--- config.mk ---
export PLATFORM = ihp-sg13g2
export DESIGN_NAME = uart_cmd_system_top_flat
export DESIGN_NICKNAME = d
export VERILOG_FILES = /design/src/rtl/uart_cmd_system_top_if.sv /design/src/rtl/uart_cmd_system_top.sv /design/src/flat_wrapper.sv
export SDC_FILE = /design/constraint.sdc
export NUM_CORES = 1
export LEC_CHECK = 0
export ABC_AREA = 1
export BUFFER_PORTS_ARGS = -buffer_cell sg13g2_buf_2
export CORE_MARGIN = 18
export CORE_UTILIZATION = 53
export CTS_BUF_LIST = sg13g2_buf_16
export CTS_CLUSTER_DIAMETER = 80
export DETAILED_ROUTE_END_ITERATION = 12
export PLACE_DENSITY = 0.75
export SYNTH_ARGS = -nofsm -noshare
export SYNTH_HDL_FRONTEND = slang
export SYNTH_SLANG_ARGS = --single-unit
--- constraint.sdc ---
create_clock -name reference_clk -period 11.46 [get_ports reference_clk]
set_clock_uncertainty 0.15 [all_clocks]
set_input_delay 1.146 -clock reference_clk [delete_from_list [all_inputs] [get_ports reference_clk]]
set_output_delay 1.146 -clock reference_clk [all_outputs]
set_load 0.05 [all_outputs]
--- src/rtl/uart_cmd_system_top_if.sv ---
// ----------------------------------------------------------------------------
// uart_cmd_system_top_if
// Serial-side bundle of the UART command subsystem.
//   serial_data_in   RX line into the subsystem, idle high
//   serial_data_out  TX line out of the subsystem, idle high
//   parity_error     one-cycle pulse on a received frame with bad parity
//   frame_error      one-cycle pulse on a received frame with stop bit 0
// master: the remote UART end (drives the RX line, observes the rest)
// slave : the subsystem itself
// ----------------------------------------------------------------------------
interface uart_cmd_system_top_if;
   logic serial_data_in;
   logic serial_data_out;
   logic parity_error;
   logic frame_error;

   modport master (
      output serial_data_in,
      input  serial_data_out,
      input  parity_error,
      input  frame_error
   );

   modport slave (
      input  serial_data_in,
      output serial_data_out,
      output parity_error,
      output frame_error
   );
endinterface

--- src/rtl/uart_cmd_system_top.sv ---
// ----------------------------------------------------------------------------
// uart_cmd_system_top
// UART-controlled register file / ALU. Command frames arrive on the RX line,
// a controller executes register writes, reads and ALU operations, and the
// results leave as UART frames (start, data LSB first, even parity, stop).
//   reference_clk  system clock, rising edge
//   reset          asynchronous, active high
//   uart_if        serial_data_in / serial_data_out / parity_error / frame_error
//
// Controller states:
//   state     | meaning
//   IDLE      | waiting for a command byte (AA/BB/CC/DD), others ignored
//   WR_ADDR   | write: waiting for the address byte
//   WR_DATA   | write: waiting for the data byte, stored on arrival
//   RD_ADDR   | read: waiting for the address byte
//   ALU_A     | ALU: operand A, stored into reg0
//   ALU_B     | ALU: operand B, stored into reg1
//   ALU_FUNC  | ALU: waiting for the function byte
//   NOP_FUNC  | ALU on current reg0/reg1: waiting for the function byte
//   EXEC      | result computed, low byte handed to the transmitter
//   TX_LO     | low byte on the line, then one idle bit time
//   TX_HI     | high byte on the line
//   TX_RD     | read data on the line
// ----------------------------------------------------------------------------
module uart_cmd_system_top #(
   parameter int DATA_WIDTH          = 8,
   parameter int REGISTER_FILE_DEPTH = 16,
   parameter int PRESCALE            = 8
) (
   input  logic                 reference_clk,
   input  logic                 reset,
   uart_cmd_system_top_if.slave uart_if
);

   localparam int ADDR_W = $clog2(REGISTER_FILE_DEPTH);
   localparam int RES_W  = 2 * DATA_WIDTH;
   localparam int TMR_W  = $clog2(PRESCALE);
   localparam int IDX_W  = $clog2(DATA_WIDTH);

   localparam logic [TMR_W-1:0] TMR_LAST  = TMR_W'(PRESCALE - 1);
   localparam logic [TMR_W-1:0] TMR_FIRST = TMR_W'(PRESCALE - 2);
   localparam logic [TMR_W-1:0] TAP_EARLY = TMR_W'(PRESCALE / 2);
   localparam logic [TMR_W-1:0] TAP_MID   = TMR_W'(PRESCALE / 2 - 1);
   localparam logic [TMR_W-1:0] TAP_VOTE  = TMR_W'(PRESCALE / 2 - 2);
   localparam logic [IDX_W-1:0] IDX_LAST  = IDX_W'(DATA_WIDTH - 1);

   localparam logic [DATA_WIDTH-1:0] CMD_WR  = DATA_WIDTH'('hAA);
   localparam logic [DATA_WIDTH-1:0] CMD_RD  = DATA_WIDTH'('hBB);
   localparam logic [DATA_WIDTH-1:0] CMD_ALU = DATA_WIDTH'('hCC);
   localparam logic [DATA_WIDTH-1:0] CMD_NOP = DATA_WIDTH'('hDD);
   localparam logic [DATA_WIDTH-1:0] ZERO_B  = '0;

   // ------------------------------------------------------------------------
   // Receiver
   // ------------------------------------------------------------------------
   typedef enum logic [2:0] {RX_IDLE, RX_START, RX_DATA, RX_PARITY, RX_STOP} rx_state_t;

   rx_state_t             rx_state_q, rx_state_d;
   logic                  rx_meta_q, rx_sync_q, rx_prev_q;
   logic [TMR_W-1:0]      rx_tmr_q, rx_tmr_d;
   logic [IDX_W-1:0]      rx_idx_q, rx_idx_d;
   logic [DATA_WIDTH-1:0] rx_shift_q, rx_shift_d;
   logic [1:0]            rx_smp_q, rx_smp_d;
   logic                  rx_par_q, rx_par_d;
   logic                  rx_fall, rx_sample, rx_vote_tap, rx_vote;
   logic                  rx_valid, rx_parity_err, rx_frame_err;

   // Two-flop synchronizer; the extra flop gives the falling-edge detector.
   always_ff @(posedge reference_clk or posedge reset) begin
      if (reset) begin
         rx_meta_q <= 1'b1;
         rx_sync_q <= 1'b1;
         rx_prev_q <= 1'b1;
      end else begin
         rx_meta_q <= uart_if.serial_data_in;
         rx_sync_q <= rx_meta_q;
         rx_prev_q <= rx_sync_q;
      end
   end

   // The bit timer free-runs modulo PRESCALE from the start edge, so each
   // bit's vote lands at the same offset; the state advances at the vote.
   assign rx_fall     = rx_prev_q & ~rx_sync_q;
   assign rx_sample   = (rx_tmr_q == TAP_EARLY) || (rx_tmr_q == TAP_MID);
   assign rx_vote_tap = (rx_tmr_q == TAP_VOTE);
   assign rx_vote     = (rx_smp_q[1] & rx_smp_q[0]) | (rx_smp_q[1] & rx_sync_q) |
                        (rx_smp_q[0] & rx_sync_q);

   always_ff @(posedge reference_clk or posedge reset) begin
      if (reset) begin
         rx_state_q <= RX_IDLE;
         rx_tmr_q   <= '0;
         rx_idx_q   <= '0;
         rx_shift_q <= '0;
         rx_smp_q   <= '0;
         rx_par_q   <= 1'b0;
      end else begin
         rx_state_q <= rx_state_d;
         rx_tmr_q   <= rx_tmr_d;
         rx_idx_q   <= rx_idx_d;
         rx_shift_q <= rx_shift_d;
         rx_smp_q   <= rx_smp_d;
         rx_par_q   <= rx_par_d;
      end
   end

   always_comb begin
      rx_state_d = rx_state_q;
      rx_tmr_d   = rx_tmr_q;
      rx_idx_d   = rx_idx_q;
      rx_shift_d = rx_shift_q;
      rx_smp_d   = rx_smp_q;
      rx_par_d   = rx_par_q;
      if (rx_state_q == RX_IDLE) begin
         if (rx_fall) begin
            rx_state_d = RX_START;
            rx_tmr_d   = TMR_FIRST;   // the edge cycle itself is bit cycle 0
         end
      end else begin
         rx_tmr_d = (rx_tmr_q == '0) ? TMR_LAST : rx_tmr_q - 1'b1;
         if (rx_sample) begin
            rx_smp_d = {rx_smp_q[0], rx_sync_q};
         end
         if (rx_vote_tap) begin
            unique case (rx_state_q)
               RX_START: begin
                  if (rx_vote) begin
                     rx_state_d = RX_IDLE;
                  end else begin
                     rx_state_d = RX_DATA;
                     rx_idx_d   = '0;
                  end
               end
               RX_DATA: begin
                  rx_shift_d = {rx_vote, rx_shift_q[DATA_WIDTH-1:1]};
                  if (rx_idx_q == IDX_LAST) begin
                     rx_state_d = RX_PARITY;
                  end else begin
                     rx_idx_d = rx_idx_q + 1'b1;
                  end
               end
               RX_PARITY: begin
                  rx_par_d   = rx_vote;
                  rx_state_d = RX_STOP;
               end
               default: rx_state_d = RX_IDLE;
            endcase
         end
      end
   end

   // Returning to IDLE at the stop-bit vote lets a start bit that follows
   // the stop bit immediately be caught.
   always_comb begin
      rx_valid      = 1'b0;
      rx_parity_err = 1'b0;
      rx_frame_err  = 1'b0;
      if (rx_state_q == RX_STOP && rx_vote_tap) begin
         rx_parity_err = (^rx_shift_q) != rx_par_q;
         rx_frame_err  = ~rx_vote;
         rx_valid      = ((^rx_shift_q) == rx_par_q) & rx_vote;
      end
   end

   assign uart_if.parity_error = rx_parity_err;
   assign uart_if.frame_error  = rx_frame_err;

   // ------------------------------------------------------------------------
   // Transmitter
   // ------------------------------------------------------------------------
   typedef enum logic [2:0] {TX_IDLE, TX_START, TX_DATA, TX_PARITY, TX_STOP} tx_state_t;

   tx_state_t             tx_state_q, tx_state_d;
   logic [TMR_W-1:0]      tx_tmr_q, tx_tmr_d;
   logic [IDX_W-1:0]      tx_idx_q, tx_idx_d;
   logic [DATA_WIDTH-1:0] tx_shift_q, tx_shift_d;
   logic                  tx_par_q, tx_par_d;
   logic                  tx_start;
   logic [DATA_WIDTH-1:0] tx_data;
   logic                  tx_busy, tx_done, tx_line;

   always_ff @(posedge reference_clk or posedge reset) begin
      if (reset) begin
         tx_state_q <= TX_IDLE;
         tx_tmr_q   <= '0;
         tx_idx_q   <= '0;
         tx_shift_q <= '0;
         tx_par_q   <= 1'b0;
      end else begin
         tx_state_q <= tx_state_d;
         tx_tmr_q   <= tx_tmr_d;
         tx_idx_q   <= tx_idx_d;
         tx_shift_q <= tx_shift_d;
         tx_par_q   <= tx_par_d;
      end
   end

   always_comb begin
      tx_state_d = tx_state_q;
      tx_tmr_d   = tx_tmr_q;
      tx_idx_d   = tx_idx_q;
      tx_shift_d = tx_shift_q;
      tx_par_d   = tx_par_q;
      if (tx_state_q == TX_IDLE) begin
         if (tx_start) begin
            tx_state_d = TX_START;
            tx_tmr_d   = TMR_LAST;
            tx_idx_d   = '0;
            tx_shift_d = tx_data;
            tx_par_d   = ^tx_data;
         end
      end else if (tx_tmr_q != '0) begin
         tx_tmr_d = tx_tmr_q - 1'b1;
      end else begin
         tx_tmr_d = TMR_LAST;
         unique case (tx_state_q)
            TX_START: tx_state_d = TX_DATA;
            TX_DATA: begin
               tx_shift_d = {1'b0, tx_shift_q[DATA_WIDTH-1:1]};
               if (tx_idx_q == IDX_LAST) begin
                  tx_state_d = TX_PARITY;
               end else begin
                  tx_idx_d = tx_idx_q + 1'b1;
               end
            end
            TX_PARITY: tx_state_d = TX_STOP;
            default:   tx_state_d = TX_IDLE;
         endcase
      end
   end

   // The line is decoded from registered state only, so reset drives it
   // high at once.
   always_comb begin
      tx_busy = (tx_state_q != TX_IDLE);
      tx_done = (tx_state_q == TX_STOP) && (tx_tmr_q == '0);
      unique case (tx_state_q)
         TX_START:  tx_line = 1'b0;
         TX_DATA:   tx_line = tx_shift_q[0];
         TX_PARITY: tx_line = tx_par_q;
         default:   tx_line = 1'b1;
      endcase
   end

   assign uart_if.serial_data_out = tx_line;

   // ------------------------------------------------------------------------
   // Register file and ALU
   // ------------------------------------------------------------------------
   logic [DATA_WIDTH-1:0] rf_q [REGISTER_FILE_DEPTH];
   logic                  rf_we;
   logic [ADDR_W-1:0]     rf_waddr;
   logic [DATA_WIDTH-1:0] rf_wdata;
   logic [DATA_WIDTH-1:0] alu_a, alu_b;
   logic [RES_W-1:0]      alu_res;
   logic [3:0]            func_q, func_d;

   always_ff @(posedge reference_clk or posedge reset) begin
      if (reset) begin
         for (int i = 0; i < REGISTER_FILE_DEPTH; i++) begin
            rf_q[i] <= '0;
         end
      end else if (rf_we) begin
         rf_q[rf_waddr] <= rf_wdata;
      end
   end

   assign alu_a = rf_q[0];
   assign alu_b = rf_q[1];

   always_comb begin
      unique case (func_q)
         4'd0:    alu_res = RES_W'(alu_a) + RES_W'(alu_b);
         4'd1:    alu_res = RES_W'(alu_a) - RES_W'(alu_b);
         4'd2:    alu_res = RES_W'(alu_a) * RES_W'(alu_b);
         4'd3:    alu_res = (alu_b == '0) ? '0 : {ZERO_B, alu_a / alu_b};
         4'd4:    alu_res = {ZERO_B, alu_a & alu_b};
         4'd5:    alu_res = {ZERO_B, alu_a | alu_b};
         4'd6:    alu_res = {ZERO_B, ~(alu_a & alu_b)};
         4'd7:    alu_res = {ZERO_B, ~(alu_a | alu_b)};
         4'd8:    alu_res = {ZERO_B, alu_a ^ alu_b};
         4'd9:    alu_res = {ZERO_B, ~(alu_a ^ alu_b)};
         4'd10:   alu_res = (alu_a == alu_b) ? RES_W'(1) : '0;
         4'd11:   alu_res = (alu_a > alu_b) ? RES_W'(2) : '0;
         4'd12:   alu_res = (alu_a < alu_b) ? RES_W'(3) : '0;
         4'd13:   alu_res = {ZERO_B, alu_a >> 1};
         4'd14:   alu_res = RES_W'(alu_a) << 1;
         default: alu_res = '0;
      endcase
   end

   // ------------------------------------------------------------------------
   // Command controller
   // ------------------------------------------------------------------------
   typedef enum logic [3:0] {
      C_IDLE, C_WR_ADDR, C_WR_DATA, C_RD_ADDR, C_ALU_A, C_ALU_B,
      C_ALU_FUNC, C_NOP_FUNC, C_EXEC, C_TX_LO, C_TX_HI, C_TX_RD
   } ctl_state_t;

   ctl_state_t         ctl_state_q, ctl_state_d;
   logic [ADDR_W-1:0]  addr_q, addr_d;
   logic [RES_W-1:0]   result_q, result_d;
   logic [TMR_W-1:0]   gap_tmr_q, gap_tmr_d;
   logic               rd_sent_q, rd_sent_d;

   always_ff @(posedge reference_clk or posedge reset) begin
      if (reset) begin
         ctl_state_q <= C_IDLE;
         addr_q      <= '0;
         func_q      <= '0;
         result_q    <= '0;
         gap_tmr_q   <= '0;
         rd_sent_q   <= 1'b0;
      end else begin
         ctl_state_q <= ctl_state_d;
         addr_q      <= addr_d;
         func_q      <= func_d;
         result_q    <= result_d;
         gap_tmr_q   <= gap_tmr_d;
         rd_sent_q   <= rd_sent_d;
      end
   end

   // States not listed here ignore rx_valid, which drops bytes that arrive
   // while a response is on the line.
   always_comb begin
      ctl_state_d = ctl_state_q;
      addr_d      = addr_q;
      func_d      = func_q;
      result_d    = result_q;
      gap_tmr_d   = gap_tmr_q;
      rd_sent_d   = rd_sent_q;
      unique case (ctl_state_q)
         C_IDLE: begin
            if (rx_valid) begin
               if (rx_shift_q == CMD_WR)       ctl_state_d = C_WR_ADDR;
               else if (rx_shift_q == CMD_RD)  ctl_state_d = C_RD_ADDR;
               else if (rx_shift_q == CMD_ALU) ctl_state_d = C_ALU_A;
               else if (rx_shift_q == CMD_NOP) ctl_state_d = C_NOP_FUNC;
            end
         end
         C_WR_ADDR: begin
            if (rx_valid) begin
               addr_d      = rx_shift_q[ADDR_W-1:0];
               ctl_state_d = C_WR_DATA;
            end
         end
         C_WR_DATA: if (rx_valid) ctl_state_d = C_IDLE;
         C_RD_ADDR: begin
            if (rx_valid) begin
               addr_d      = rx_shift_q[ADDR_W-1:0];
               rd_sent_d   = 1'b0;
               ctl_state_d = C_TX_RD;
            end
         end
         C_ALU_A: if (rx_valid) ctl_state_d = C_ALU_B;
         C_ALU_B: if (rx_valid) ctl_state_d = C_ALU_FUNC;
         C_ALU_FUNC, C_NOP_FUNC: begin
            if (rx_valid) begin
               func_d      = rx_shift_q[3:0];
               ctl_state_d = C_EXEC;
            end
         end
         C_EXEC: begin
            result_d    = alu_res;
            ctl_state_d = C_TX_LO;
         end
         C_TX_LO: begin
            // After the low frame's stop bit, hold the line idle for one bit
            // time; the high byte is launched as the gap timer expires.
            if (tx_done) begin
               gap_tmr_d = TMR_LAST;
            end else if (!tx_busy) begin
               if (gap_tmr_q == '0) ctl_state_d = C_TX_HI;
               else                 gap_tmr_d = gap_tmr_q - 1'b1;
            end
         end
         C_TX_HI: if (tx_done) ctl_state_d = C_IDLE;
         C_TX_RD: begin
            rd_sent_d = 1'b1;
            if (tx_done) ctl_state_d = C_IDLE;
         end
         default: ctl_state_d = C_IDLE;
      endcase
   end

   // EXEC hands the freshly computed low byte straight to the transmitter so
   // its start bit follows the function byte by two cycles, same as a read.
   always_comb begin
      rf_we    = 1'b0;
      rf_waddr = addr_q;
      rf_wdata = rx_shift_q;
      tx_start = 1'b0;
      tx_data  = result_q[DATA_WIDTH-1:0];
      unique case (ctl_state_q)
         C_WR_DATA: rf_we = rx_valid;
         C_ALU_A: begin
            rf_we    = rx_valid;
            rf_waddr = '0;
         end
         C_ALU_B: begin
            rf_we    = rx_valid;
            rf_waddr = ADDR_W'(1);
         end
         C_EXEC: begin
            tx_start = 1'b1;
            tx_data  = alu_res[DATA_WIDTH-1:0];
         end
         C_TX_LO: begin
            tx_start = !tx_busy && (gap_tmr_q == '0);
            tx_data  = result_q[RES_W-1:DATA_WIDTH];
         end
         C_TX_RD: begin
            tx_start = ~rd_sent_q;
            tx_data  = rf_q[addr_q];
         end
         default: ;
      endcase
   end

endmodule

--- src/flat_wrapper.sv ---
// flat-port wrapper written by rule: the top's interface ports become plain ports
module uart_cmd_system_top_flat 
#(
   parameter int DATA_WIDTH          = 8,
   parameter int REGISTER_FILE_DEPTH = 16,
   parameter int PRESCALE            = 8
)
  (reference_clk, reset, uart_if_serial_data_in, uart_if_serial_data_out, uart_if_parity_error, uart_if_frame_error);
  uart_cmd_system_top_if uart_if_i ();
  input  logic reference_clk;
  input  logic reset;
  input wire logic [$bits(uart_if_i.serial_data_in)-1:0] uart_if_serial_data_in;
  output wire logic [$bits(uart_if_i.serial_data_out)-1:0] uart_if_serial_data_out;
  output wire logic [$bits(uart_if_i.parity_error)-1:0] uart_if_parity_error;
  output wire logic [$bits(uart_if_i.frame_error)-1:0] uart_if_frame_error;
  assign uart_if_i.serial_data_in = uart_if_serial_data_in;
  assign uart_if_serial_data_out = uart_if_i.serial_data_out;
  assign uart_if_parity_error = uart_if_i.parity_error;
  assign uart_if_frame_error = uart_if_i.frame_error;
  uart_cmd_system_top #(.DATA_WIDTH(DATA_WIDTH), .REGISTER_FILE_DEPTH(REGISTER_FILE_DEPTH), .PRESCALE(PRESCALE)) u_core (.reference_clk(reference_clk), .reset(reset), .uart_if(uart_if_i));
endmodule
--- ihp-sg13g2_excerpts/config.mk ---
# From ihp-sg13g2/config.mk (excerpt)
# The design's config.mk overrides what is set with ?=.
export DONT_USE_CELLS += \
sg13g2_lgcp_1 \
sg13g2_sighold \
sg13g2_slgcp_1 \
sg13g2_dfrbp_2
export MIN_ROUTING_LAYER    ?= Metal2
export MAX_ROUTING_LAYER    ?= Metal5
--- ihp-sg13g2_excerpts/tech.lef ---
# From ihp-sg13g2/lef/sg13g2_tech.lef (excerpt)
LAYER Metal2
  TYPE ROUTING ;
  DIRECTION VERTICAL ;
  PITCH 0.48 ;
  WIDTH 0.20 ;
END Metal2
LAYER Metal3
  TYPE ROUTING ;
  DIRECTION HORIZONTAL ;
  PITCH 0.42 ;
  WIDTH 0.20 ;
END Metal3
LAYER Metal4
  TYPE ROUTING ;
  DIRECTION VERTICAL ;
  PITCH 0.48 ;
  WIDTH 0.20 ;
END Metal4
LAYER Metal5
  TYPE ROUTING ;
  DIRECTION HORIZONTAL ;
  PITCH 0.42 ;
  WIDTH 0.20 ;
END Metal5
# From ihp-sg13g2/lef/sg13g2_stdcell.lef (excerpt)
SITE CoreSite
  CLASS CORE ;
  SIZE 0.48 BY 3.78 ;
END CoreSite
--- ihp-sg13g2_excerpts/setRC.tcl ---
# From ihp-sg13g2/setRC.tcl (excerpt)
# kohm/um and pF/um, for estimates until the routed wires are extracted.
set_layer_rc -layer Metal2 -resistance 2.53519E-03 -capacitance 1.69121E-04
set_layer_rc -layer Metal3 -resistance 1.54329E-03 -capacitance 1.82832E-04
set_layer_rc -layer Metal4 -resistance 6.31424E-04 -capacitance 1.66454E-04
set_layer_rc -layer Metal5 -resistance 6.84051E-04 -capacitance 8.57431E-05
set_wire_rc -signal -resistance 2.07259E-03 -capacitance 1.73072E-04
set_wire_rc -clock -resistance 2.48603E-03 -capacitance 1.44812E-04
--- ihp-sg13g2_excerpts/cells.lib ---
/* Parts of the Liberty data used for synthesis and timing (excerpt, values as in the source).
   Cells: for some kinds of gate, the type with the most instances after synthesis of the first run.
   Some cells of the worst setup path after synthesis of the first run are included. Some of that
   path's arcs have their delay table, with only the index points near the path's slews and loads.
   Where several tables fit an arc's edges, the slowest sets its delay; tables that set no delay on
   this path are left out. Everything else is left out. */
/* ihp-sg13g2/lib/sg13g2_stdcell_typ_1p20V_25C.lib */
library (sg13g2_stdcell_typ_1p20V_25C) {
  delay_model : table_lookup;
  capacitive_load_unit (1,pf);
  leakage_power_unit : "1pW";
  time_unit : "1ns";
  voltage_unit : "1V";
  input_threshold_pct_fall : 50;
  input_threshold_pct_rise : 50;
  nom_temperature : 25;
  nom_voltage : 1.2;
  output_threshold_pct_fall : 50;
  output_threshold_pct_rise : 50;
  slew_lower_threshold_pct_fall : 20;
  slew_lower_threshold_pct_rise : 20;
  slew_upper_threshold_pct_fall : 80;
  slew_upper_threshold_pct_rise : 80;
  operating_conditions (sg13g2_stdcell_typ_1p20V_25C) {
    process : 1;
    temperature : 25;
    voltage : 1.2;
  }
  lu_table_template (TIMING_DELAY_7x7ds1) {
    variable_1 : input_net_transition;
    variable_2 : total_output_net_capacitance;
  }
  cell (sg13g2_a21oi_2) {
    area : 14.5152;
    pin (Y) {
      direction : "output";
      function : "!((A1*A2)+B1)";
      timing () {
        related_pin : "B1";
        timing_sense : negative_unate;
        timing_type : combinational;
        when : "(A1 * !A2)";
        cell_rise (TIMING_DELAY_7x7ds1) {
          index_1 ("0.0186, 0.0966");
          index_2 ("0.001, 0.0468, 0.078");
          values ( \
            "0.0401992, 0.177198, 0.267732", \
            "0.0660543, 0.212434, 0.303201" \
          );
        }
      }
    }
    pin (A1) {
      direction : "input";
      capacitance : 0.00581304;
    }
    pin (A2) {
      direction : "input";
      capacitance : 0.00608028;
    }
    pin (B1) {
      direction : "input";
      capacitance : 0.00564011;
    }
  }
  cell (sg13g2_buf_8) {
    area : 23.5872;
    pin (X) {
      direction : "output";
      function : "A";
      timing () {
        related_pin : "A";
        timing_sense : positive_unate;
        timing_type : combinational;
        cell_fall (TIMING_DELAY_7x7ds1) {
          index_1 ("0.0186, 0.0966");
          index_2 ("0.001, 0.1872");
          values ( \
            "0.0630408, 0.128584", \
            "0.100198, 0.166951" \
          );
        }
      }
    }
    pin (A) {
      direction : "input";
      capacitance : 0.00856578;
    }
  }
  cell (sg13g2_dfrbpq_1) {
    area : 48.9888;
    cell_leakage_power : 510.516;
    pin (Q) {
      direction : "output";
      function : "IQ";
      timing () {
        related_pin : "CLK";
        timing_sense : non_unate;
        timing_type : rising_edge;
        cell_fall (TIMING_DELAY_7x7ds1) {
          index_1 ("0.0186, 0.0966, 0.174");
          index_2 ("0.001, 0.0234");
          values ( \
            "0.154285, 0.209118", \
            "0.191894, 0.246853", \
            "0.217177, 0.272107" \
          );
        }
      }
    }
    pin (CLK) {
      direction : "input";
      capacitance : 0.00276968;
    }
    pin (D) {
      direction : "input";
      capacitance : 0.00141962;
    }
    pin (RESET_B) {
      direction : "input";
      capacitance : 0.00508666;
    }
    ff (IQ,IQN) {
      clear : "RESET_B'";
      clocked_on : "CLK";
      next_state : "D";
    }
  }
  cell (sg13g2_inv_1) {
    area : 5.4432;
    cell_leakage_power : 63.0032;
    pin (Y) {
      direction : "output";
      function : "!(A)";
    }
    pin (A) {
      direction : "input";
      capacitance : 0.00286745;
    }
  }
  cell (sg13g2_nand2_1) {
    area : 7.2576;
    cell_leakage_power : 81.2456;
    pin (Y) {
      direction : "output";
      function : "!(A*B)";
    }
    pin (A) {
      direction : "input";
      capacitance : 0.00288593;
    }
    pin (B) {
      direction : "input";
      capacitance : 0.00297812;
    }
  }
  cell (sg13g2_nand2_2) {
    area : 10.8864;
    pin (Y) {
      direction : "output";
      function : "!(A*B)";
      timing () {
        related_pin : "A";
        timing_sense : negative_unate;
        timing_type : combinational;
        cell_fall (TIMING_DELAY_7x7ds1) {
          index_1 ("0.0186, 0.0966");
          index_2 ("0.001, 0.0468");
          values ( \
            "0.027759, 0.128487", \
            "0.0486642, 0.169885" \
          );
        }
      }
    }
    pin (A) {
      direction : "input";
      capacitance : 0.00559162;
    }
    pin (B) {
      direction : "input";
      capacitance : 0.00571313;
    }
  }
  cell (sg13g2_nor2_1) {
    area : 7.2576;
    cell_leakage_power : 82.9235;
    pin (Y) {
      direction : "output";
      function : "!(A+B)";
    }
    pin (A) {
      direction : "input";
      capacitance : 0.00304068;
    }
    pin (B) {
      direction : "input";
      capacitance : 0.00291906;
    }
  }
  cell (sg13g2_o21ai_1) {
    area : 9.072;
    cell_leakage_power : 126.64;
    pin (Y) {
      direction : "output";
      function : "!((A1+A2)*B1)";
    }
    pin (A1) {
      direction : "input";
      capacitance : 0.00337155;
    }
    pin (A2) {
      direction : "input";
      capacitance : 0.0033406;
    }
    pin (B1) {
      direction : "input";
      capacitance : 0.00320963;
    }
  }
}
-- Word level (Yosys, flattened, before mapping)
Cells that the tools add are included.
- flip-flop bits (word level): 201
- bits of input ports: 3
- logic and storage cells: 245
- add/sub/neg operators: 7
- multiply operators: 1
- div/mod/pow operators: 1
- $lt $le $gt $ge: 5
- equal/unequal tests: 67
- mux-type cells: 69
- bitwise gates (word level): 19
- reductions and logical operators: 40
- operators by type and width (kind ; count):
    16-bit case mux with 15 select lines ; 1
    128-bit bitwise mux ; 1
    3-bit 2-to-1 mux ; 24
    8-bit 2-to-1 mux ; 8
    4-bit 2-to-1 mux ; 15
    4-bit == test (second input constant) ; 11
    4-bit case mux with 10 select lines ; 1
    8-bit binary-select mux with 4-bit select ; 1
    8-bit demux with 4-bit select ; 1
    4-bit by 3-bit == test with 1-bit output (second input constant) ; 8
    8-bit == test (second input constant) ; 4
    2-bit by 1-bit inequality test with 1-bit output (second input constant) ; 14
    8-bit NOT ; 3
    8-bit case mux with 3 select lines ; 1
    3-bit by 2-bit == test with 1-bit output (second input constant) ; 6
    3-bit case mux with 3 select lines ; 2
    3-bit AND reduction ; 6
    4-bit by 2-bit == test with 1-bit output (second input constant) ; 4
    8-bit by 8-bit multiplier with 16-bit output ; 1
    8-bit XOR reduction ; 2
    3-bit == test (second input constant) ; 5
    3-bit logical NOT ; 5
    12-bit AND reduction ; 1
    5-bit greater-or-equal comparator (second input constant) ; 2
    other kinds (41) ; 82

-- Depth between registers and ports, before layout
Gate-level depths: netlist of the first run.
- depth in word-level cells: 8
- gate-level depth with buffers: 70
- mapped depth without buffers: 64

-- Least setup slack after synthesis of the first run
OpenSTA, ideal clock, no wires.
- path type: reg2reg
- start: register u_core.rf_q, in the netlist u_core.alu_b[7]
- end: register u_core.tx_shift_q[0]
- arrival time: 4281 ps
- slack: 6908 ps
- cell stages (with the launch flop): 69
- buffers on the path: 7
- period minus slack after synthesis: 4552 ps
- cell sequence: dfrbpq_1 > buf_8 > nor2_2 > nand3_1 > buf_4 > nor2b_2 > buf_8 > inv_4 > nor3_2 > nand2_2 > nand3_1 > nand2_2 > nand3_1 > buf_2 > nand2_2 > nand2_2 > nand2_2 > xnor2_1 > [... 33 more ...] > nand2_2 > nand2_2 > buf_8 > nor2_2 > a21oi_2 > nor2_1 > a21oi_2 > nand2_2 > nand2_2 > nand2_2 > nand2_2 > nand2_2 > nand2_2 > nand2_2 > nand2_2 > nand2_2 > o21ai_1 > nand2_1
- cells in the longest elaborated chain, start to end: 6
- elaborated cells on any way between the ends: 11
- classes of those cells: div: 1; order compare: 1; eq/ne: 1; mux: 7; reduce/logical: 1
- ends and longest elaborated chain (what ; RTL line ; text):
    start: declaration ; uart_cmd_system_top.sv:250 ; logic [DATA_WIDTH-1:0] rf_q [REGISTER_FILE_DEPTH];
    start signal: indexed assignment ; uart_cmd_system_top.sv:264 ; rf_q[rf_waddr] <= rf_wdata;
    8-bit by 8-bit divider with 8-bit output, or another cell as far along ; uart_cmd_system_top.sv:276 ; 4'd3: alu_res = (alu_b == '0) ? '0 : {ZERO_B, alu_a / alu_b};
    8-bit 2-to-1 mux, or another cell as far along ; uart_cmd_system_top.sv:276 ;
    16-bit case mux with 15 select lines (*) ; uart_cmd_system_top.sv:272 ; unique case (func_q)
    8-bit case mux with 3 select lines (*) ; uart_cmd_system_top.sv:395 ; unique case (ctl_state_q)
    8-bit 2-to-1 mux (*) ; uart_cmd_system_top.sv:205 ; if (tx_start) begin
    8-bit 2-to-1 mux (*) ; uart_cmd_system_top.sv:204 ; if (tx_state_q == TX_IDLE) begin
    end signal: assignment ; uart_cmd_system_top.sv:193 ; tx_shift_q <= tx_shift_d;
    end: declaration ; uart_cmd_system_top.sv:176 ; logic [DATA_WIDTH-1:0] tx_shift_q, tx_shift_d;
Mark *: on every way between the ends. The rest lies on a longest branch, timed or not. The select of a mux whose other input is x is not followed.
A chain may end at the register's enable or synchronous reset.

-- Worst setup path in the final report of the first run
- start: register u_core.rf_q, in the netlist u_core.alu_b[4]
- end: register u_core.tx_par_q
- cells in the longest elaborated chain, start to end: 5
- elaborated cells on any way between the ends: 24
- classes of those cells: add/sub: 2; mul: 1; div: 1; order compare: 2; eq/ne: 1; mux: 9; bitwise: 6; reduce/logical: 2
- ends and longest elaborated chain (what ; RTL line ; text):
    8-bit by 8-bit divider with 8-bit output, or another cell as far along ; uart_cmd_system_top.sv:276 ;
    8-bit 2-to-1 mux, or another cell as far along ; uart_cmd_system_top.sv:276 ;
    16-bit case mux with 15 select lines or 8-bit 2-to-1 mux (tied branches) ; uart_cmd_system_top.sv:272, uart_cmd_system_top.sv:415 ;
    8-bit case mux with 3 select lines (*) ; uart_cmd_system_top.sv:395 ;
    8-bit XOR reduction (*) ; uart_cmd_system_top.sv:210 ; tx_par_d = ^tx_data;
    end signal: assignment ; uart_cmd_system_top.sv:194 ; tx_par_q <= tx_par_d;
    end: declaration ; uart_cmd_system_top.sv:177 ; logic tx_par_q, tx_par_d;
Marks and branches as above.

-- Use of the excerpt's cells after synthesis of the first run
- instances and area (library cell ; count ; total area (µm²)):
    nand2_1 ; 356 ; 2583.7
    o21ai_1 ; 292 ; 2649.0
    inv_1 ; 214 ; 1164.8
    dfrbpq_1 ; 201 ; 9846.7
    nor2_1 ; 147 ; 1066.9
    nand2_2 ; 42 ; 457.2
    a21oi_2 ; 8 ; 116.1
    buf_8 ; 6 ; 141.5
    types not in the excerpt (27) ; 761 ; 7664.7
    total ; 2027 ; 25690.7

-- Worst setup path after synthesis of the first run, arc by arc
OpenSTA, ideal clock, no wires.
- path type: reg2reg
- launch clock arrival: 0.0000 ns
- arc by arc (library cell ; timing arc ; transitions ; input slew (ns) ; fanout ; load (pF) ; arc delay (ns)):
    dfrbpq_1 ; CLK -> Q ; rise -> fall ; 0.0000 ; 1 ; 0.0084 ; 0.1635
    buf_8 ; A -> X ; fall -> fall ; 0.0358 ; 5 ; 0.0170 ; 0.0769
    nor2_2 ; A -> Y ; fall -> rise ; 0.0226 ; 5 ; 0.0180 ; 0.0914
    nand3_1 ; A -> Y ; rise -> fall ; 0.0913 ; 1 ; 0.0036 ; 0.0844
    buf_4 ; A -> X ; fall -> fall ; 0.0662 ; 4 ; 0.0140 ; 0.0944
    nor2b_2 ; A -> Y ; fall -> rise ; 0.0274 ; 1 ; 0.0087 ; 0.0562
    buf_8 ; A -> X ; rise -> rise ; 0.0550 ; 5 ; 0.0235 ; 0.0824
    inv_4 ; A -> Y ; rise -> fall ; 0.0268 ; 1 ; 0.0054 ; 0.0207
    nor3_2 ; C -> Y ; fall -> rise ; 0.0121 ; 2 ; 0.0086 ; 0.0787
    nand2_2 ; A -> Y ; rise -> fall ; 0.0938 ; 6 ; 0.0176 ; 0.0915
    nand3_1 ; B -> Y ; fall -> rise ; 0.0745 ; 1 ; 0.0057 ; 0.0649
    nand2_2 ; A -> Y ; rise -> fall ; 0.0503 ; 1 ; 0.0028 ; 0.0406
    [... 45 more ...] ; n/a ; n/a ; n/a ; n/a ; n/a ; n/a
    a21oi_2 ; B1 -> Y ; fall -> rise ; 0.0400 ; 1 ; 0.0060 ; 0.0624
    nand2_2 ; B -> Y ; rise -> fall ; 0.0542 ; 1 ; 0.0055 ; 0.0548
    nand2_2 ; A -> Y ; fall -> rise ; 0.0329 ; 1 ; 0.0057 ; 0.0311
    nand2_2 ; A -> Y ; rise -> fall ; 0.0351 ; 1 ; 0.0055 ; 0.0425
    nand2_2 ; A -> Y ; fall -> rise ; 0.0350 ; 1 ; 0.0057 ; 0.0316
    nand2_2 ; A -> Y ; rise -> fall ; 0.0338 ; 1 ; 0.0055 ; 0.0421
    nand2_2 ; A -> Y ; fall -> rise ; 0.0319 ; 1 ; 0.0057 ; 0.0308
    nand2_2 ; A -> Y ; rise -> fall ; 0.0311 ; 1 ; 0.0055 ; 0.0413
    nand2_2 ; A -> Y ; fall -> rise ; 0.0395 ; 3 ; 0.0119 ; 0.0427
    nand2_2 ; A -> Y ; rise -> fall ; 0.0415 ; 2 ; 0.0060 ; 0.0455
    o21ai_1 ; A2 -> Y ; fall -> rise ; 0.0490 ; 1 ; 0.0029 ; 0.0838
    nand2_1 ; A -> Y ; rise -> fall ; 0.0701 ; 1 ; 0.0014 ; 0.0472
- arrival time: 4.2806 ns
- required time: 11.1882 ns
- slack: 6.9076 ns

==> summary.md, run 1 <==
| Metric | Value |
|---|---|
| Post-synthesis sequential area ratio | `38.3%` |
| Core ar. | `48200 um2` |
| Sw Ratio | `16.4%` |
| Final Critical Period | `5.80 ns` |
| Root Buffer | `buf_16` |
| Crit end category | `register` |
| GRT overflow | `0` |
| Reg area | `9850 um2` |
| Fill count | `2723` |
| Vias in the first global route | `12900` |
| Initial Util | `53.3%` |
| Max-fanout violation count | `0` |
| Setup TNS | `0 ns` |
| First-iteration detailed-routing DRC count | `887` |
| CP max FO | `8` |
| Cell count after synthesis | `2027` |
| Htree depth | `2` |
| Ys Warns | `1` |
| CP Launch Type | `register` |
| Power density over cell area | `63.1 nW/um2` |
| Hold Crit Class | `register to register` |
| GRT Resource Usage Total | `10.4%` |
| CTS Buf Count | `31` |
| Crit path kind | `register to register` |
| Sequential Power Share | `57.6%` |
| Total wire length | `52400 um` |
| Die width | `256 um` |
| GPL Wtd Cong | `0.536` |
| Final Hold Viols | `0` |
| Initial antenna violation count | `0` |
| Largest net degree at the start of global routing | `9` |
| I/O Buffers | `5` |
| Multi-input gate area | `13400 um2` |
| Skew-Pair Late Insertion Delay | `0.25 ns` |
| CP max stage cell | `dfrbpq_1` |
| Comb pwr share | `4.7%` |
| HPWL reported at the end of detailed placement | `41000 um` |
| Nets | `2073` |
| Max Fclk | `0.173 GHz` |
| CTS resizes | `0` |
| Post-Syn Area per Cell | `12.7 um2` |
| Worst r2r path cells | `63` |
| Post-CTS Setup Inserts | `0` |
| DR vias/cell | `6.55` |
| Die Y | `256 um` |
| Int Power | `1430 uW` |
| Die area | `65600 um2` |
| WP data required | `11.44 ns` |
| Slew Limit Fails | `0` |
| Antenna viol nets, final | `0` |
| TritonRoute pass-1 iters | `5` |
| Max VDD drop | `3.99 mV` |
| N_diodes | `0` |
| Count of different cell masters after synthesis | `35` |
| Net count after synthesis | `2030` |
| CTS tree | `done` |
| Clock power share | `37.6%` |
| Clk sinks | `201` |
| Longest Clk Path Bufs | `3` |
| WL/cell | `25.3 um` |
| Total power | `1720 uW` |
| Layout cell share with drive strength beyond 1 | `5.11%` |
| Residual DRC count | `0` |
| Crit share post-route | `50.6%` |
| IO Count | `6` |
| Post-Layout Cell Count | `2073` |
| Commonest cells after routing, fill and taps aside | `nand2_1 (356), o21ai_1 (292), inv_1 (216)` |
| Setup violators final | `0` |
| Via Count | `13600` |
| RSZ-0062 raised after global routing | `no` |
| Post-CTS Hold Buffers | `0` |
| Mapped Area | `25700 um2` |
| Global-route wire length before repair | `82800 um` |
| Seq cells post-synth | `201` |
| Max stage delay on crit path | `0.27 ns` |
| Clock slew at reported path FFs | `0.03 ns` |
| Crit path DAT | `5.77 ns` |
| Hold_sp | `u_core.rx_meta_q` |
| Hold path cells | `0` |
| RR Startpoint | `u_core.alu_b[4]` |
| Well Taps | `0` |
| Slew @ Worst Pin | `0.566 ns` |
| Status | `completed` |
| Most common cell after layout, fill and taps aside | `nand2_1` |
| Max cap viols | `0` |
| # rows | `58` |
| Area growth from synthesis to layout | `5.79%` |
| Critical Path Most Common Cell | `nand2_2` |
| Placed Cells | `2037` |
| Utilization after layout | `56.4%` |
| Net Sw Power | `282 uW` |
| Max-slew headroom | `77.4%` |
| Leakage | `1.44 uW` |
| Crit. Startpoint | `u_core.alu_b[4]` |
==> sequential cells by signal, indices dropped and copies added (netlist names), 4 cells and up <==
name,flops
u_core.alu_b,8
u_core.tx_shift_q,8
u_core.result_q,16
u_core.rf_q,112
u_core.addr_q,4
u_core.func_q,4
u_core.ctl_state_q,4
u_core.rf_wdata,8
u_core.alu_a,8
==> final timing paths <==
path,to,slack [ns]
setup / recovery,u_core.tx_par_q,5.66
hold / removal,u_core.rx_sync_q,0.05
setup reg to reg,u_core.tx_par_q,5.66
hold reg to reg,u_core.rx_sync_q,0.05
max in group asynchronous,u_core.rf_q[84],8.82
min in group asynchronous,u_core.rx_tmr_q[2],1.04
==> stage by stage <==
stage	setup slack [ns]	hold slack (ns)	area, um2
floorplan	6.55	0.0336	25700
global placement	6.14	0.0344	25600
detailed placement	5.76	0.0412	25600
CTS	5.76	0.0523	27200
global route	5.06	0.0545	27200
finish	5.66	0.0464	27200
==> power by group through the flow <==
stage / clock [uW] / combinational [uW] / sequential [uW]
finish: 646 / 81.2 / 989
global route: 672 / 91.0 / 990
CTS: 648 / 81.4 / 989
detailed placement: 0 / 80.2 / 997
global placement: 0 / 77.7 / 995
floorplan: 0 / 60.5 / 1000
==> cell type report <==
type | count | area share (%)
inverters | 220 | 4.50
flip-flops and latches | 201 | 36.2
clock buffers | 34 | 5.67
repair buffers | 162 | 4.36
multi-input cells | 1454 | 49.2
clock inverters | 2 | 0.0401
==> Yosys cell counts (all sizes together) <==
cell type | number | share of area, %
and3 | 1 | 0.049
nand2b | 68 | 2.4
a22oi | 31 | 1.3
or2 | 3 | 0.11
nor3 | 33 | 1.2
nand2 | 398 | 12
nand3 | 101 | 3.6
nor2b | 25 | 0.91
nor4 | 9 | 0.38
a221oi | 12 | 0.68
inv | 220 | 4.8
nand3b | 7 | 0.35
o21ai | 292 | 10
a21oi | 154 | 5.6
and2 | 11 | 0.39
buf | 152 | 4.9
dfrbpq | 201 | 38
xor2 | 53 | 3.0
xnor2 | 76 | 4.3
and4 | 1 | 0.056
nand4 | 13 | 0.55
nor2 | 154 | 4.4
a21o | 12 | 0.59
==> per-layer routing <==
layer	up-vias	global-route usage, %	wire length [um]	part of all wire [%]
Metal1	6795	-	-	-
Metal2	6233	26.3	26400	50
Metal3	543	16.1	22500	43
Metal4	5	0.238	3400	6.5
Metal5	-	0	37	0.071
==> worst max-delay path, delay by kind of cell (launching register included) <==
kind                      cells  cell delay, ns
and+or+nand+nor              54            4.06
buffers and inverters         3            0.54
AOI/OAI and AO/OA             5            0.52
DFF                           1            0.27
xor gates and xnor gates      1            0.14
==> cells by family after synthesis <==
kind of cell           share of synthesized area, %
AND/OR/NAND/NOR                                26.3
AO/OA/AOI/OAI                                  18.5
buffers and inverters                          9.63
flip-flops                                     38.3
XOR/XNOR                                       7.29
Note: power is estimated with default switching activity, not from simulation.
==> run 2, diff against run 1 <==
- clock period: 11.46 -> 5.8 ns (I/O delays scaled with it)
==> run 2 against run 1 <==
Against the previous run: routed wire length increased by 0.99%; utilization grew 0.45 points; clock power is 97% higher; worst hold slack worse by 0.0028 ns; largest power group unchanged; power rose by 97%; flip-flop and latch count is the same; clock-buffer cell count did not move; maximum frequency is 5.0% higher.
==> summary.md, run 2 (same netlist as run 1, synthesis figures left out) <==
| Metric | Value |
|---|---|
| Layout cell share with drive strength beyond 1 | `5.49%` |
| Largest registers | `u_core.rf_q: 112 flops, u_core.result_q: 16 flops` |
| Root Buffer | `buf_16` |
| Post-CTS Hold Buffers | `0` |
| Utilization after layout | `56.8%` |
| R2r setup slk | `0.28 ns` |
| Status | `completed` |
| Hold path cells | `0` |
| Most common cell after layout, fill and taps aside | `nand2_1` |
| CP Launch Type | `register` |
| Metal3 Usage GRT | `16.0%` |
| HPWL reported at the end of detailed placement | `41200 um` |
| Max cap viols | `0` |
| Htree depth | `2` |
| Vias in the first global route | `12900` |
| Max VDD drop | `2.47 mV` |
| WHS Endpoint | `u_core.rx_sync_q` |
| Via Count | `13600` |
| Nets | `2096` |
| N_diodes | `0` |
| IO Count | `6` |
| Longest Clk Path Bufs | `3` |
| Metal2 Use GR | `26.1%` |
| RR Startpoint | `u_core.alu_b[6]` |
| Skew-Pair Late Insertion Delay | `0.25 ns` |
| Initial antenna violation count | `0` |
| Die width | `256 um` |
| Crit end category | `register` |
| GPL Wtd Cong | `0.544` |
| Max FFs per register | `112` |
| CP max stage cell | `dfrbpq_2` |
| Placed Area | `25600 um2` |
| Power density over cell area | `124 nW/um2` |
| WP data required | `5.78 ns` |
| Total wire length | `52900 um` |
| Max-slew headroom | `77.0%` |
| CTS tree | `done` |
| Crit path DAT | `5.50 ns` |
| Slew @ Worst Pin | `0.578 ns` |
| Crit. Startpoint | `u_core.alu_b[6]` |
| GRT Resource Usage Total | `10.4%` |
| Max Fclk | `0.181 GHz` |
| Critical Path Most Common Cell | `nand2_2` |
| Die area | `65600 um2` |
| Routing usage on Metal4 | `0.569%` |
| Design area | `27400 um2` |
| CTS Buf Count | `31` |
| WL/cell | `25.3 um` |
| Biggest register | `u_core.rf_q` |
| Leakage | `1.43 uW` |
| Final Critical Period | `5.52 ns` |
| Largest net degree at the start of global routing | `9` |
| Well Taps | `0` |
| Setup violators final | `0` |
| Initial Util | `53.3%` |
| GRT overflow | `0` |
| Worst r2r path cells | `61` |
| Clk sinks | `201` |
| Metal3 wire len | `22600 um` |
| Commonest cells after routing, fill and taps aside | `nand2_1 (356), o21ai_1 (292), inv_1 (216)` |
| Residual DRC count | `0` |
| # rows | `58` |
| Crit share post-route | `95.2%` |
| Slew Limit Fails | `0` |
| Grt peak-use layer | `Metal2` |
| Hold_sp | `u_core.rx_meta_q` |
| Max-fanout violation count | `0` |
| DR vias/cell | `6.50` |
| CP max FO | `8` |
| Metal4 wire length | `3850 um` |
| Core ar. | `48200 um2` |
| Clock slew at reported path FFs | `0.03 ns` |
| I/O Buffers | `5` |
| Fill count | `2686` |
| Reg2Reg Capture Point | `u_core.tx_par_q` |
| Setup TNS | `0 ns` |
| Global-route wire length before repair | `82700 um` |
| Crit path kind | `register to register` |
| Die Y | `256 um` |
| TritonRoute pass-1 iters | `5` |
| Metal2 Wirelength | `26400 um` |
| Antenna viol nets, final | `0` |
| First-iteration detailed-routing DRC count | `911` |
| Area growth from synthesis to layout | `6.63%` |
| Final Hold Viols | `0` |
| Max stage delay on crit path | `0.23 ns` |
| Hold Crit Class | `register to register` |
[run 2: changes by cell type in the layout (fill, tap and decap cells not counted), moves of 2 or more]
cell      previous run  this run
buf_4                0         2
nor2_1             147       145
dfrbpq_2             0         2
nor2_2               7         9
dfrbpq_1           201       199
buf_1              157       176
[run 2: area by class of cell]
class	count	area [um2]	share of cell area [%]
Timing Repair Buffer	185	1380	5.05
Multi-Input combinational cell	1454	13400	48.9
Sequential cell	201	9850	36.0
Inverter	220	1220	4.46
Clock inverter	2	10.9	0.0397
Clock buffer	34	1540	5.63
[run 2: how the worst max path moves through the flow]
| stage | end | cells after the start |
|---|---|---|
| finish | u_core.tx_par_q | 61 |
| global route | u_core.tx_par_q | 61 |
| CTS | u_core.tx_par_q | 61 |
| detailed placement | u_core.tx_par_q | 61 |
| global placement | u_core.tx_par_q | 63 |
| floorplan | u_core.tx_shift_q[0] | 68 |
[run 2: metrics by stage]
| step | std cells | worst slack, ns | total power, uW | hold slack [ns] |
|---|---|---|---|---|
| global route | 2096 | -0.131 | 3460 | 0.0534 |
| detailed placement | 2035 | 0.125 | 2130 | 0.0393 |
| CTS | 2071 | 0.122 | 3390 | 0.0460 |
| floorplan | 2027 | 1.25 | 2100 | 0.0336 |
| finish | 2096 | 0.279 | 3390 | 0.0436 |
| global placement | 2035 | 0.503 | 2120 | 0.0355 |
[run 2: repair_timing]
action / CTS / global route
resized for setup: 0 / 10
setup buffers: 0 / 25
setup endpoints to repair: 0 / 3
[run 2: power breakdown]
part	internal, uW	total [uW]	switching, uW
Sequential	1930	1950	19.7
Combinational	44.6	159	114
Clock	853	1270	420
[run 2: worst max-delay path: cells and delay by family, from the launching register on]
family,cells,cell delay (ns)
AOI/OAI and AO/OA,2,0.34
DFF,1,0.23
xor gates and xnor gates,3,0.47
buffers and inverters,3,0.35
and+or+nand+nor,53,3.85
[run 2: routing by layer]
metal | up-vias | share of wire [%]
Metal1 | 6842 | -
Metal2 | 6199 | 50
Metal3 | 585 | 43
Metal4 | 8 | 7.3
Metal5 | - | 0.11
==> run 3, diff against run 2 <==
- CAP_MARGIN: default -> 20
- CTS_BUF_LIST: sg13g2_buf_16 -> default
==> run 3 against run 2 <==
Against the previous run: first-iteration DRC count shrank 1.3%; global-route usage barely moved; critical path type unchanged; maximum frequency decreased by 0.48%; critical path depth stayed put; worst hold slack about the same.
==> summary.md, run 3 (same netlist as run 1, synthesis figures left out) <==
| Metric | Value |
|---|---|
| Status | `completed` |
| First-iteration detailed-routing DRC count | `899` |
| Max Fclk | `0.180 GHz` |
| Well Taps | `0` |
| Root Buffer | `buf_8` |
| WHS | `0.0440 ns` |
| Most common cell after layout, fill and taps aside | `nand2_1` |
| Design area | `27300 um2` |
| Largest registers | `u_core.rf_q: 112 flops, u_core.result_q: 16 flops` |
| Crit path DAT | `5.58 ns` |
| CTS Buf Count | `31` |
| Longest Clk Path Bufs | `3` |
| CP max stage cell | `dfrbpq_2` |
| WP data required | `5.83 ns` |
| Vias in the first global route | `12900` |
| Via Count | `13700` |
| HPWL reported at the end of detailed placement | `41200 um` |
| Clock slew at reported path FFs | `0.03 ns` |
| Crit path kind | `register to register` |
| Max stage delay on crit path | `0.23 ns` |
| TritonRoute pass-1 iters | `5` |
| Biggest register | `u_core.rf_q` |
| Hold Crit Class | `register to register` |
| Slew Limit Fails | `0` |
| RR Startpoint | `u_core.alu_b[6]` |
| Nets | `2098` |
| Setup ws final | `0.253 ns` |
| Antenna viol nets, final | `0` |
| Post-CTS Hold Buffers | `0` |
| GPL Wtd Cong | `0.544` |
| Commonest cells after routing, fill and taps aside | `nand2_1 (356), o21ai_1 (292), inv_1 (216)` |
| Fill count | `2688` |
| Global-route wire length before repair | `82700 um` |
| Skew-Pair Late Insertion Delay | `0.30 ns` |
| # rows | `58` |
| Crit end category | `register` |
| Initial Util | `53.3%` |
| IO Count | `6` |
| I/O Buffers | `5` |
| Power density over cell area | `121 nW/um2` |
| Max-fanout violation count | `0` |
| Placed Area | `25600 um2` |
| N_diodes | `0` |
| GRT Resource Usage Total | `10.4%` |
| Multi-input gate area | `13400 um2` |
| WL/cell | `25.3 um` |
| CP max FO | `8` |
| CTS tree | `done` |
| Clk sinks | `201` |
| Htree depth | `2` |
| Max-slew headroom | `76.0%` |
| GRT overflow | `0` |
| Reg area | `9850 um2` |
| Final Critical Period | `5.55 ns` |
| Core ar. | `48200 um2` |
| DR vias/cell | `6.53` |
| Total wire length | `53000 um` |
| Crit share post-route | `95.6%` |
| Initial antenna violation count | `0` |
| Setup violators final | `0` |
| Place WS | `0.125 ns` |
| Die width | `256 um` |
| Total power | `3310 uW` |
| Max cap viols | `0` |
| Area growth from synthesis to layout | `6.26%` |
| Die area | `65600 um2` |
| Final Hold Viols | `0` |
| Delay-heaviest family, CP | `simple AND/OR/NAND/NOR gates` |
| Max FFs per register | `112` |
| Hold_sp | `u_core.rx_meta_q` |
| Layout cell share with drive strength beyond 1 | `5.48%` |
| CP Launch Type | `register` |
| Critical Path Most Common Cell | `nand2_2` |
| Slew @ Worst Pin | `0.601 ns` |
| Utilization after layout | `56.6%` |
| Crit. Startpoint | `u_core.alu_b[6]` |
| Buf/Inv on CP | `3` |
| Residual DRC count | `0` |
| Die Y | `256 um` |
| Largest net degree at the start of global routing | `9` |
| Leakage | `1.44 uW` |
| Max VDD drop | `4.38 mV` |
-- run 3: power by group --
part           internal, uW  switching (uW)
logic                  44.6             115
registers              1930            19.7
clock network           786             411
-- run 3: stage by stage --
stage / setup TNS [ns] / instances
floorplan: 0 / 2027
global placement: 0 / 2035
detailed placement: 0 / 2035
CTS: 0 / 2071
global route: -0.304 / 2098
finish: 0 / 2098
-- run 3: layout make-up --
class | instances | area share, %
Timing Repair Buffer | 187 | 5.12
Clock inverter | 2 | 0.0399
Clock buffer | 34 | 5.25
Inverter | 220 | 4.48
Sequential cell | 201 | 36.1
Multi-Input combinational cell | 1454 | 49.0
-- run 3: repair_timing --
item,CTS,global route
setup buffers,0,27
endpoints found under the setup margin,0,4
resized for setup,0,10
-- run 3: worst paths after layout --
| kind | to | slack [ns] | cells past startpoint |
|---|---|---|---|
| min in group asynchronous | u_core.rf_q[68] | 0.46 | 2 |
| worst max-delay path | u_core.tx_par_q | 0.25 | 61 |
| worst max register to register | u_core.tx_par_q | 0.25 | 61 |
| worst min-delay path | u_core.rx_sync_q | 0.04 | 0 |
| max in group asynchronous | u_core.result_q[9] | 3.54 | 8 |
| worst min register to register | u_core.rx_sync_q | 0.04 | 0 |
-- run 3: layer usage --
layer	up-vias	global-route usage, %	wire length [um]
Metal1	6850	-	-
Metal2	6233	26.1	26300
Metal3	598	16.0	22600
Metal4	23	0.509	3990
Metal5	-	0	108
